### src/rtl/vram_arbiter.sv
// vram_arbiter: shares the 8-bit VRAM port between the Nick video fetcher and the Z80.
// Video owns two fixed fetch slots per 16-tick character period and always wins them.
// The CPU is held in wait until exactly one access has been made in a free slot.
// Ports:
//   clock, reset    system clock; asynchronous active-low reset
//   cepix           pixel clock enable, one slot per tick
//   hs              slot phase within the character period
//   vfetch          video fetch window active; when low every slot is free
//   va / vd         video address / video read data (= ram_q)
//   cpu_req/we/a/d  CPU request level, direction, address, write data
//   cpu_q           registered CPU read data
//   cpu_wait        CPU wait, high while a request is outstanding
//   ram_a/d/we/q    VRAM address, write data, write strobe, read data
module vram_arbiter #(
   parameter logic [3:0] VSLOT1 = 4'd4,
   parameter logic [3:0] VSLOT2 = 4'd9
) (
   input  logic        clock,
   input  logic        reset,
   input  logic        cepix,
   input  logic [3:0]  hs,
   input  logic        vfetch,
   input  logic [15:0] va,
   output logic [7:0]  vd,
   input  logic        cpu_req,
   input  logic        cpu_we,
   input  logic [15:0] cpu_a,
   input  logic [7:0]  cpu_d,
   output logic [7:0]  cpu_q,
   output logic        cpu_wait,
   output logic [15:0] ram_a,
   output logic [7:0]  ram_d,
   output logic        ram_we,
   input  logic [7:0]  ram_q
);
   typedef enum logic [1:0] {IDLE, PEND, DONE} state_t;
   state_t state, state_nx;
   logic        lwe;
   logic [15:0] la;
   logic [7:0]  ld;
   logic        vslot, grant, latch;
   assign vslot = vfetch && (hs == VSLOT1 || hs == VSLOT2);
   always_comb begin
      state_nx = state;
      grant = 1'b0;
      latch = 1'b0;
      if (cepix)
         case (state)
            IDLE: if (cpu_req) begin
               latch = 1'b1;
               state_nx = PEND;
            end
            PEND: if (!cpu_req) state_nx = IDLE;
               else if (!vslot) begin
                  grant = 1'b1;
                  state_nx = DONE;
               end
            DONE: if (!cpu_req) state_nx = IDLE;
            default: state_nx = IDLE;
         endcase
   end
   always_ff @(posedge clock or negedge reset)
      if (!reset) begin
         state <= IDLE;
         cpu_q <= 8'h00;
         lwe <= 1'b0;
         la <= 16'h0000;
         ld <= 8'h00;
      end else begin
         state <= state_nx;
         if (latch) begin
            lwe <= cpu_we;
            la <= cpu_a;
            ld <= cpu_d;
         end
         if (grant && !lwe) cpu_q <= ram_q;
      end
   // DONE drops wait so the CPU sees completion; the first request tick is always a wait state.
   assign cpu_wait = cpu_req && state != DONE;
   assign ram_a = (state == PEND && !vslot) ? la : va;
   assign ram_d = ld;
   assign ram_we = grant && lwe;
   assign vd = ram_q;
endmodule

### config.mk
export PLATFORM = asap7
export DESIGN_NAME = vram_arbiter
export DESIGN_NICKNAME = d
export VERILOG_FILES = /design/src/rtl/vram_arbiter.sv
export SDC_FILE = /design/constraint.sdc
export NUM_CORES = 1
export LEC_CHECK = 0
export BUFFER_PORTS_ARGS = -buffer_cell BUFx2_ASAP7_75t_R
export CAP_MARGIN = 0
export CORE_MARGIN = 0.5
export CORE_UTILIZATION = 30
export CORNER = BC
export DETAILED_ROUTE_END_ITERATION = 10
export SLEW_MARGIN = 20
export SYNTH_ARGS = -nofsm -noshare
export SYNTH_HDL_FRONTEND = slang
export SYNTH_SLANG_ARGS = --single-unit
### constraint.sdc
# times in ps, capacitances in fF
create_clock -name clock -period 245 [get_ports clock]
set_input_delay 12.25 -clock clock [delete_from_list [all_inputs] [get_ports clock]]
set_output_delay 12.25 -clock clock [all_outputs]
set_load 2 [all_outputs]
Word level (Yosys, flattened, before mapping)
Cells that the tools add are included.

Flip-flop bits (word level): 35. Input port bits: 58.

Equality and inequality tests: 8. Multiplexer cells: 13. Reductions and logical operators: 10.

Operator list (number): two-way mux 16 bit (1); two-way mux 2 bit (4); two-way mux 1 bit (7); inequality test 2 bit (second input constant) (3); one-hot mux 2 bit (3 select lines) (1); logical AND 1 bit (5); == test 4 x 3 -> 1 bit (second input constant) (1); == test 4 bit (second input constant) (1); AND reduction 4 bit (1); inequality test 3 bit (second input constant) (1); == test 2 x 1 -> 1 bit (second input constant) (1); == test 2 bit (second input constant) (1); zero test 1 bit (2); zero test 2 bit (1); logical OR 1 bit (1).

Depth between registers and ports, before layout
Gate-level depths: netlist of run 1.

Depth after elaboration: 8. Depth in mapped cells: 7. Mapped depth without buffers: 5.

Least setup slack after synthesis of run 1
OpenSTA, ideal clock, no wires.

Kind: reg2reg. Start: reg state[0]. End: reg cpu_q[4]. Library setup time: 14.7 ps. Data arrival time: 141.3 ps. Slack: 89.0 ps. Cell stages (with the launch flop): 7. Cell sequence: DFFASRHQNx1 > INVx2 > AND2x2 > AND3x1 > BUFx3 > NAND2x1 > AO21x2.

Cells in the longest elaborated chain, start to end: 4.

Ends and longest elaborated chain: start, declared (RTL line 37) `state_t state, state_nx;`; start signal, assigned (RTL line 70) `state <= state_nx;`; == test 2 x 1 -> 1 bit (RTL line 48) `case (state)`; two-way mux 1 bit (RTL line 48); two-way mux 1 bit (RTL line 47) `if (cepix)`; logical AND 1 bit (RTL line 76) `if (grant && !lwe) cpu_q <= ram_q;`; end signal, assigned (RTL line 76); end, declared (RTL line 29) `output logic [7:0] cpu_q,`.

Every way passes these cells. A chain may end at the register's enable or synchronous reset.

Worst setup path in the final report of run 1
Start: reg state[0]. End: out ram_a[5].

Cells in the longest elaborated chain, start to end: 3.

Ends and longest elaborated chain: == test 2 x 1 -> 1 bit (RTL line 80) `assign ram_a = (state == PEND && !vslot) ? la : va;`; logical AND 1 bit (RTL line 80); two-way mux 16 bit (RTL line 80); end, declared (RTL line 31) `output logic [15:0] ram_a,`.

Every way passes these cells.

==> flow_summary_export.csv, run 1 <==
group,metric,value,unit
run_status,status,"completed",
final_layout,multi_input_area,10.5,sq um
yosys,ys_seq_area_share,48.6,%
worst_setup_path,crit_slowest_cell,"DFFASRHQNx1",
worst_setup_path,critical_path.cell_chain,"INVx2, AND2x2, BUFx3, NAND2x2, AO21x2, BUFx2",
worst_setup_path,crit_path_end_kind,"output pin",
final_layout,nFillCells,486,
cts,cts_resized,0,
worst_setup_path,cp_slowest_stage_delay,51,ps
final_layout,drive_gt1_share,50.0,%
global_routing,grt_max_degree,49,
final_layout,fin_cells,462,
global_routing,track_usage,6.78,%
sta,setup_viol,0,
sta,max_freq,4390,MHz
power,power.leakage,19.4,nW
global_routing,grt_pass1_vias,2350,
routing,wire_per_inst,1.30,um
floorplanning,die_y,10.5,um
worst_setup_path,start_kind,"flop",
yosys,synth.area.top_cells,"DFFASRHQNx1 49%, AO21x1 11%, AND3x1 8.3%",
worst_setup_path,crit_arrival,216,ps
power,p_total,871,uW
final_layout,antenna_cells,0,
yosys,synth.distinct_cells,21,
cts,clock_latency,37,ps
worst_setup_path,r2r_start,"state[0]",
flow_run,drv_cap,0,
sta,drv_slew,0,
final_layout,post-route-util,46.8,%
cts,clk_pin_slew,23,ps
floorplanning,chipWidth,10.5,um
worst_setup_path,critPathLaunch,"state[0]",
final_layout,register_area,13.3,sq um
routing,drtIter0Drc,30,
worst_setup_path,rr_worst_depth,5,
floorplanning,start_util,30.6,%
cts,htreeDepth,2,
floorplanning,io_pins,100,
worst_setup_path,required,233,ps
power,ir_worst_vdd,5.36,mV
final_layout,fin_nets,450,
sta,final.period_utilization,93.0,%
yosys,synth_top_cell_area_share,48.6,%
routing,routed_wl,599,um
worst_setup_path,cp_max_fo,16,
final_layout,final_cell_mix,"165 x BUFx2, 36 x INVx1, 35 x DFFASRHQNx1, 35 x TIEHIx1, 33 x AO21x1",
floorplanning,rows,35,
placed_design,hpwl,435,um
cts,ctsHoldBuffers,61,
worst_setup_path,crit_buf_inv,3,
yosys,synth_seq_cells,35,
sta,period_needed,228,ps
sta,skew,1.86,ps
routing,drc_errors,0,
worst_setup_path,path_class,"reg2out",
power,powerDensity,20900,nW/um^2
yosys,syn_area_per_cell,0.131,sq um
cts,clockRootBuffer,"BUFx2",
yosys,synthArstFlopShare,100,%
yosys,syn_inst,208,
yosys,ys.warnings.count,1,
yosys,netlist_area,27.3,sq um
floorplanning,die_area,111,sq um
routing,drtPass1Iterations,3,
global_routing,grt_first_pass_wirelength,971,um
sta,max_slew.worst_pin.slew,118,ps
yosys,synth_top_area_cell,"DFFASRHQNx1",
placed_design,io_buffers,99,
cts,cts_buffer_depth,2,
cts,cts_tree,"done",
worst_setup_path,critPathTopFamily,"buffers and inverters",
cts,cts.sinks,35,
placed_design,dp.cells,394,
worst_setup_path,reg2reg_slack,59,ps
sta,finalSetupTns,0,ps
global_routing,gr-total-overflow,0,
routing,via_count,2413,
yosys,synth_ff_type,"DFFASRHQNx1",
routing,antenna_left,0,
cts,numCtsBuffers,5,
cts,cts_setup_buffers,0,
placed_design,gp_congestion,0.533,
sta,final-hold-violation-count,0,
min_path,hold_path_class,"in2async",
sta,relSlewSlack,63.2,%
sta,rsz0062_at_grt,"no",
floorplanning,core-area,89.3,sq um
final_layout,layout_commonest_cell,"BUFx2",
final_layout,areaGrowthSynthToFinish,53.0,%
worst_setup_path,rr_endpoint,"cpu_q[4]",
routing,vias_per_cell,5.22,
-- cells in the mapped netlist (all sizes together) (2+ instances only) --
cell        n
INV        38
AND2        2
AO32        2
NOR2       25
BUF        20
AND3       26
DFFASRHQN  35
AO21       51
NAND2       4
-- stage by stage --
step	hold WS [ps]	cell area, sq um	setup WS (ps)
2_1_floorplan	-4.65	28.8	89.0
3_3_place_gp	26.9	36.6	62.5
3_5_place_dp	27.1	36.6	59.4
4_1_cts	3.24	41.8	15.7
5_1_grt	2.65	41.8	7.59
6_report	0.973	41.8	17.1
-- area by class of cell --
class | instances | area share, %
Clock buffer | 7 | 1.85
Sequential cell | 35 | 31.8
Tap cell | 70 | 4.89
Inverter | 38 | 4.05
Timing Repair Buffer | 163 | 28.7
Multi-Input combinational cell | 114 | 25.1
Tie cell | 35 | 3.66
-- worst max-delay path by stage --
stage	to	slack, ps	cells past startpoint
2_1_floorplan	cpu_q[4]	89	6
3_3_place_gp	cpu_q[4]	63	5
3_5_place_dp	ram_a[3]	59	6
4_1_cts	ram_a[3]	16	6
5_1_grt	ram_a[3]	8	6
6_report	ram_a[5]	17	6
-- flip-flops by register name, indices dropped and copies added, names as in the netlist --
register	cells
cpu_q	8
lwe	1
la	16
ram_d	8
state	2
-- worst reg2reg max path: cells and delay by family (launching register included) --
family / cells / stage delay, ps
and+or+nand+nor: 3 / 95
DFF: 1 / 51
AOI/OAI and AO/OA: 1 / 25
buffers and inverters: 1 / 13
-- routing by layer --
| metal | share of wire (%) | wire [um] | track usage, % |
|---|---|---|---|
| M7 | 0 | 0 | 0 |
| M6 | 0 | 0 | 0 |
| M5 | 4.8 | 29 | 2.50 |
| M4 | 9.7 | 58 | 2.74 |
| M3 | 47 | 284 | 13.4 |
| M2 | 38 | 227 | 14.5 |
-- where the power goes --
group          leakage, nW  internal [mW]  total [mW]  switching, mW
Clock                0.598         0.0733       0.143         0.0693
Combinational         14.8          0.205       0.381          0.176
Sequential            3.98          0.300       0.347         0.0470
Total                 19.4          0.579       0.871          0.293
-- logic make-up (layout without fill, tap and decap cells) --
kind of cell / after synthesis / count (layout) / synth area share (%)
simple gates: 60 / 60 / 19.8
buf+inv: 58 / 208 / 12.9
compound gates: 54 / 54 / 18.6
flops: 35 / 35 / 48.6
other cells: 1 / 35 / 0.160
No activity file was read; power rests on OpenSTA's default activity.
==> inputs of run 2 (changes only) <==
- ABC_AREA: default -> 1
==> flow_summary_export.csv, run 2 <==
group,metric,value,unit
yosys,synth.area.top_cells,"DFFASRHQNx1 47%, NOR2x1 14%, AO21x1 13%",
global_routing,gr-total-overflow,0,
placed_design,io_buffers,99,
sta,skew,3.10,ps
sta,final.period_utilization,89.3,%
cts,htreeDepth,2,
power,pwr-share-comb,53.1,%
power,p_sw,494,uW
global_routing,grt_first_pass_wirelength,958,um
routing,routed_wl,578,um
power,clockPowerShare,11.0,%
routing,drtIter0Drc,33,
worst_setup_path,path_class,"reg2out",
floorplanning,rows,35,
placed_design,hpwl,421,um
placed_design,place_area,38.1,sq um
final_layout,top_register,"la",
cts,cts_resized,0,
final_layout,areaGrowthSynthToFinish,54.0,%
worst_setup_path,required,233,ps
worst_setup_path,start_kind,"flop",
placed_design,dp.cells,399,
cts,cts_buffer_depth,2,
floorplanning,io_pins,100,
yosys,synth_top_area_cell,"DFFASRHQNx1",
yosys,synth_top_cell_area_share,46.8,%
power,intPower,740,uW
cts,clock_latency,37,ps
final_layout,drive_gt1_share,45.3,%
yosys,syn_inst,209,
yosys,synth.distinct_cells,17,
routing,highest_layer,"M5",
sta,relSlewSlack,64.1,%
sta,max_slew.worst_pin.slew,115,ps
flow_run,drv_cap,0,
worst_setup_path,rr_worst_depth,7,
final_layout,fin_nets,459,
routing,via_count,2390,
cts,numCtsBuffers,5,
routing,drc_errors,0,
routing,antenna_left,0,
yosys,synth_seq_cells,35,
sta,finalSetupTns,0,ps
global_routing,grt_pass1_vias,2391,
worst_setup_path,critical_path.cell_chain,"INVx1, AND2x2, OAI21x1, BUFx6f, NOR2x1, AO21x1, BUFx2",
routing,drtPass1Iterations,2,
worst_setup_path,r2r_start,"state[0]",
yosys,yosysMostFrequentCell,"NOR2x1",
placed_design,gp_congestion,0.529,
yosys,ys.warnings.count,1,
global_routing,track_usage,6.48,%
yosys,netlist_area,28.3,sq um
yosys,synthArstFlopShare,100,%
floorplanning,die_y,10.7,um
final_layout,fin_cells,472,
floorplanning,start_util,31.0,%
cts,clk_pin_slew,24,ps
sta,final-hold-violation-count,0,
worst_setup_path,crit_path_end_kind,"output pin",
worst_setup_path,rr_endpoint,"cpu_q[0]",
cts,cts.sinks,35,
sta,setup_viol,0,
worst_setup_path,cp_max_fo,33,
global_routing,grt_max_degree,36,
yosys,synth_ff_type,"DFFASRHQNx1",
worst_setup_path,reg2reg_slack,55,ps
final_layout,final_cell_mix,"171 x BUFx2, 44 x NOR2x1, 41 x AO21x1, 35 x DFFASRHQNx1, 35 x TIEHIx1",
power,swShare,40.0,%
floorplanning,die_area,115,sq um
worst_setup_path,crit_slowest_cell,"DFFASRHQNx1",
sta,rsz0062_at_grt,"no",
min_path,hold_path_class,"in2async",
sta,max_freq,4570,MHz
run_status,status,"completed",
sta,period_needed,219,ps
routing,wire_per_inst,1.22,um
worst_setup_path,crit_buf_inv,3,
cts,cts_tree,"done",
final_layout,fin_area,43.6,sq um
cts,clockRootBuffer,"BUFx2",
routing,vias_per_cell,5.06,
yosys,synth_common_cells,"44 x NOR2x1, 41 x AO21x1, 35 x DFFASRHQNx1",
routing,wl_m2,218,um
final_layout,post-route-util,47.8,%
final_layout,antenna_cells,0,
yosys,ys_seq_area_share,46.8,%
power,ir_worst_vdd,8.24,mV
routing,wl_m4,58,um
floorplanning,core-area,91.3,sq um
worst_setup_path,crit_cells,7,
power,power.leakage,19.7,nW
power,seq_power_share,36.0,%
yosys,syn_area_per_cell,0.136,sq um
final_layout,layout_commonest_cell,"BUFx2",
worst_setup_path,cp_slowest_stage_delay,52,ps
worst_setup_path,critPathTopFamily,"buffers and inverters",
power,powerDensity,28300,nW/um^2
sta,drv_slew,0,
worst_setup_path,crit_arrival,207,ps
floorplanning,chipWidth,10.7,um
routing,wl_m3,274,um
final_layout,largest_reg_flops,16,
==> run 2: cell types whose count changed after synthesis, sizes merged, moves of 2 or more <==
cell   change
INV       -11
BUF        -3
AOI21      +4
AO21      -10
NOR2      +20
NAND3      +7
AO32       -2
NAND2      +9
OAI21     +13
AND3      -25
==> run 2: layout make-up <==
class | count | area (sq um)
Sequential cell | 35 | 13.3
Tie cell | 35 | 1.53
Fill cell | 539 | 47.7
Tap cell | 70 | 2.04
Clock buffer | 8 | 0.744
Timing Repair Buffer | 168 | 12.4
Multi-Input combinational cell | 129 | 12.5
Inverter | 27 | 1.18
==> run 2: logic make-up after synthesis <==
| group | synth area share (%) |
|---|---|
| and+or+nand+nor | 24.1 |
| AOI/OAI and AO/OA | 20.0 |
| buffers and inverters | 8.90 |
| DFF | 46.8 |
| other | 0.154 |
==> run 2: how the worst max path moves through the flow <==
stage | start | end | slack [ps]
final | state[0] | ram_a[12] | 26
after CTS | state[0] | ram_a[15] | 26
after global placement | state[0] | cpu_q[0] | 61
after detailed placement | state[0] | cpu_q[5] | 59
after floorplan | state[0] | ram_a[3] | 83
after global routing | state[0] | ram_a[13] | 18
==> run 2: layer usage <==
| metal | up-vias | global-route usage [%] |
|---|---|---|
| M1 | 998 | - |
| M2 | 1206 | 13.8 |
| M7 | - | 0 |
| M5 | 0 | 1.91 |
| M4 | 50 | 2.64 |
| M6 | 0 | 0 |
| M3 | 136 | 13.2 |
==> run 2: power by group through the flow <==
| stage | registers, mW | clock network, mW | logic, mW |
|---|---|---|---|
| global route | 0.451 | 0.144 | 0.690 |
| detailed placement | 0.451 | 0 | 0.637 |
| CTS | 0.445 | 0.138 | 0.659 |
| floorplan | 0.445 | 0 | 0.475 |
| global placement | 0.450 | 0 | 0.632 |
| finish | 0.444 | 0.135 | 0.655 |
==> run 2: what timing repair did <==
action	CTS	global route
hold endpoints to repair	70	5
setup buffers	0	0
endpoints found under the setup margin	0	0
hold buffers	60	5
==> run 2: through the flow <==
stage	hold WS [ps]	setup WS [ps]	power, mW
after CTS	0.795	25.5	1.24
after global routing	0.577	17.6	1.29
after floorplan	-4.65	83.4	0.920
after global placement	27.0	61.2	1.08
after detailed placement	27.1	58.6	1.09
final	1.08	26.2	1.23
==> inputs of run 3 (changes only) <==
- CORE_MARGIN: 0.5 -> default
- CTS_CLUSTER_DIAMETER: default -> 5
==> flow_summary_export.csv, run 3 (synthesis gave the netlist of run 2 again) <==
group,metric,value,unit
run_status,status,"completed",
sta,finalSetupTns,0,ps
global_routing,grt_util_m3,11.6,%
worst_setup_path,r2r_start,"state[0]",
sta,rsz0062_at_grt,"no",
min_path,hold_path_class,"in2async",
sta,max_freq,4550,MHz
final_layout,top_register,"la",
global_routing,busiest_layer,"M2",
worst_setup_path,reg2reg_slack,56,ps
global_routing,gr-total-overflow,0,
global_routing,grt_pass1_vias,2534,
global_routing,gr-usage-m2,11.7,%
worst_setup_path,rr_worst_depth,7,
sta,period_needed,220,ps
global_routing,track_usage,5.84,%
sta,final.period_utilization,89.7,%
sta,final-hold-violation-count,0,
routing,vias_per_cell,5.06,
cts,htreeDepth,2,
cts,cts_tree,"done",
floorplanning,chipWidth,11.7,um
power,power.leakage,19.5,nW
floorplanning,core-area,91.3,sq um
power,powerDensity,28500,nW/um^2
placed_design,hpwl,460,um
cts,clock_latency,37,ps
cts,cts_buffer_depth,2,
flow_run,drv_cap,0,
cts,cts_resized,0,
worst_setup_path,crit_path_end_kind,"output pin",
floorplanning,die_y,11.7,um
routing,drtIter0Drc,37,
routing,via_count,2358,
worst_setup_path,critical_path.cell_chain,"INVx1, AND2x2, OAI21x1, BUFx6f, NOR2x1, AO21x1, BUFx2",
cts,cts.sinks,35,
routing,drc_errors,0,
worst_setup_path,crit_arrival,208,ps
sta,relSlewSlack,64.3,%
routing,drtPass1Iterations,3,
final_layout,layout_commonest_cell,"BUFx2",
final_layout,fin_nets,453,
worst_setup_path,rr_endpoint,"cpu_q[1]",
routing,wire_per_inst,1.36,um
floorplanning,rows,35,
routing,antenna_left,0,
global_routing,grt_max_degree,52,
final_layout,largest_reg_flops,16,
cts,clockRootBuffer,"BUFx2",
floorplanning,die_area,137,sq um
cts,cts_setup_buffers,0,
final_layout,final_cell_mix,"165 x BUFx2, 44 x NOR2x1, 41 x AO21x1, 35 x DFFASRHQNx1, 35 x TIEHIx1",
floorplanning,start_util,31.0,%
final_layout,areaGrowthSynthToFinish,52.8,%
placed_design,dp.cells,398,
global_routing,use_m4,3.20,%
sta,drv_slew,0,
sta,skew,2.56,ps
worst_setup_path,critPathTopFamily,"buffers and inverters",
global_routing,grt_first_pass_wirelength,1060,um
sta,setup_viol,0,
sta,max_slew.worst_pin.slew,114,ps
worst_setup_path,required,233,ps
cts,ctsHoldBuffers,60,
worst_setup_path,crit_buf_inv,3,
worst_setup_path,cp_max_fo,33,
worst_setup_path,crit_slowest_cell,"DFFASRHQNx1",
cts,clk_pin_slew,22,ps
final_layout,drive_gt1_share,44.4,%
power,ir_worst_vdd,7.45,mV
worst_setup_path,start_kind,"flop",
worst_setup_path,cp_slowest_stage_delay,52,ps
final_layout,antenna_cells,0,
placed_design,gp_congestion,0.506,
worst_setup_path,path_class,"reg2out",
cts,numCtsBuffers,5,
floorplanning,io_pins,100,
routing,routed_wl,632,um
final_layout,fin_cells,466,
placed_design,io_buffers,99,
-- run 3: cell types whose count changed in the layout (fill, tap and decap cells not counted) --
cell    before  now
BUFx8        0    2
BUFx6f       1    2
BUFx3        3    1
BUFx2      171  165
BUFx12       1    0
-- run 3: how the worst max path moves through the flow --
stage / startpoint / endpoint / cells after the start
3_3_place_gp: state[0] / cpu_q[3] / 7
6_report: state[0] / ram_a[13] / 7
4_1_cts: state[0] / ram_a[15] / 7
5_1_grt: state[0] / ram_a[13] / 7
3_5_place_dp: state[0] / cpu_q[7] / 7
2_1_floorplan: state[0] / ram_a[3] / 6
-- run 3: layout make-up --
| class | instances | area, sq um |
|---|---|---|
| Inverter | 27 | 1.18 |
| Clock buffer | 8 | 0.787 |
| Fill cell | 511 | 48.1 |
| Timing Repair Buffer | 162 | 12.0 |
| Multi-Input combinational cell | 129 | 12.5 |
| Tie cell | 35 | 1.53 |
| Tap cell | 70 | 2.04 |
| Sequential cell | 35 | 13.3 |
-- run 3: where the power goes --
| group | internal [mW] | switching, mW | leakage, nW |
|---|---|---|---|
| registers | 0.366 | 0.0781 | 4.00 |
| clock network | 0.0692 | 0.0683 | 0.565 |
| logic | 0.308 | 0.346 | 14.9 |
-- run 3: metrics by stage --
stage	setup WS (ps)	util [%]	area, sq um	hold WS [ps]	power [mW]
after global placement	63.0	41.7	38.1	27.0	1.09
after detailed placement	59.1	41.7	38.1	27.2	1.09
after CTS	25.4	47.4	43.3	0.886	1.25
after floorplan	83.4	-	29.8	-4.65	0.920
after global routing	13.1	47.4	43.3	0.702	1.29
final	25.2	47.4	43.3	1.63	1.23
-- run 3: metal layers --
| metal | vias up | part of all wire (%) | routed length [um] |
|---|---|---|---|
| M7 | - | 0 | 0 |
| M6 | 0 | 0 | 0 |
| M5 | 0 | 6.3 | 40 |
| M4 | 52 | 12 | 74 |
| M3 | 135 | 46 | 289 |
| M2 | 1185 | 36 | 227 |
| M1 | 986 | - | - |
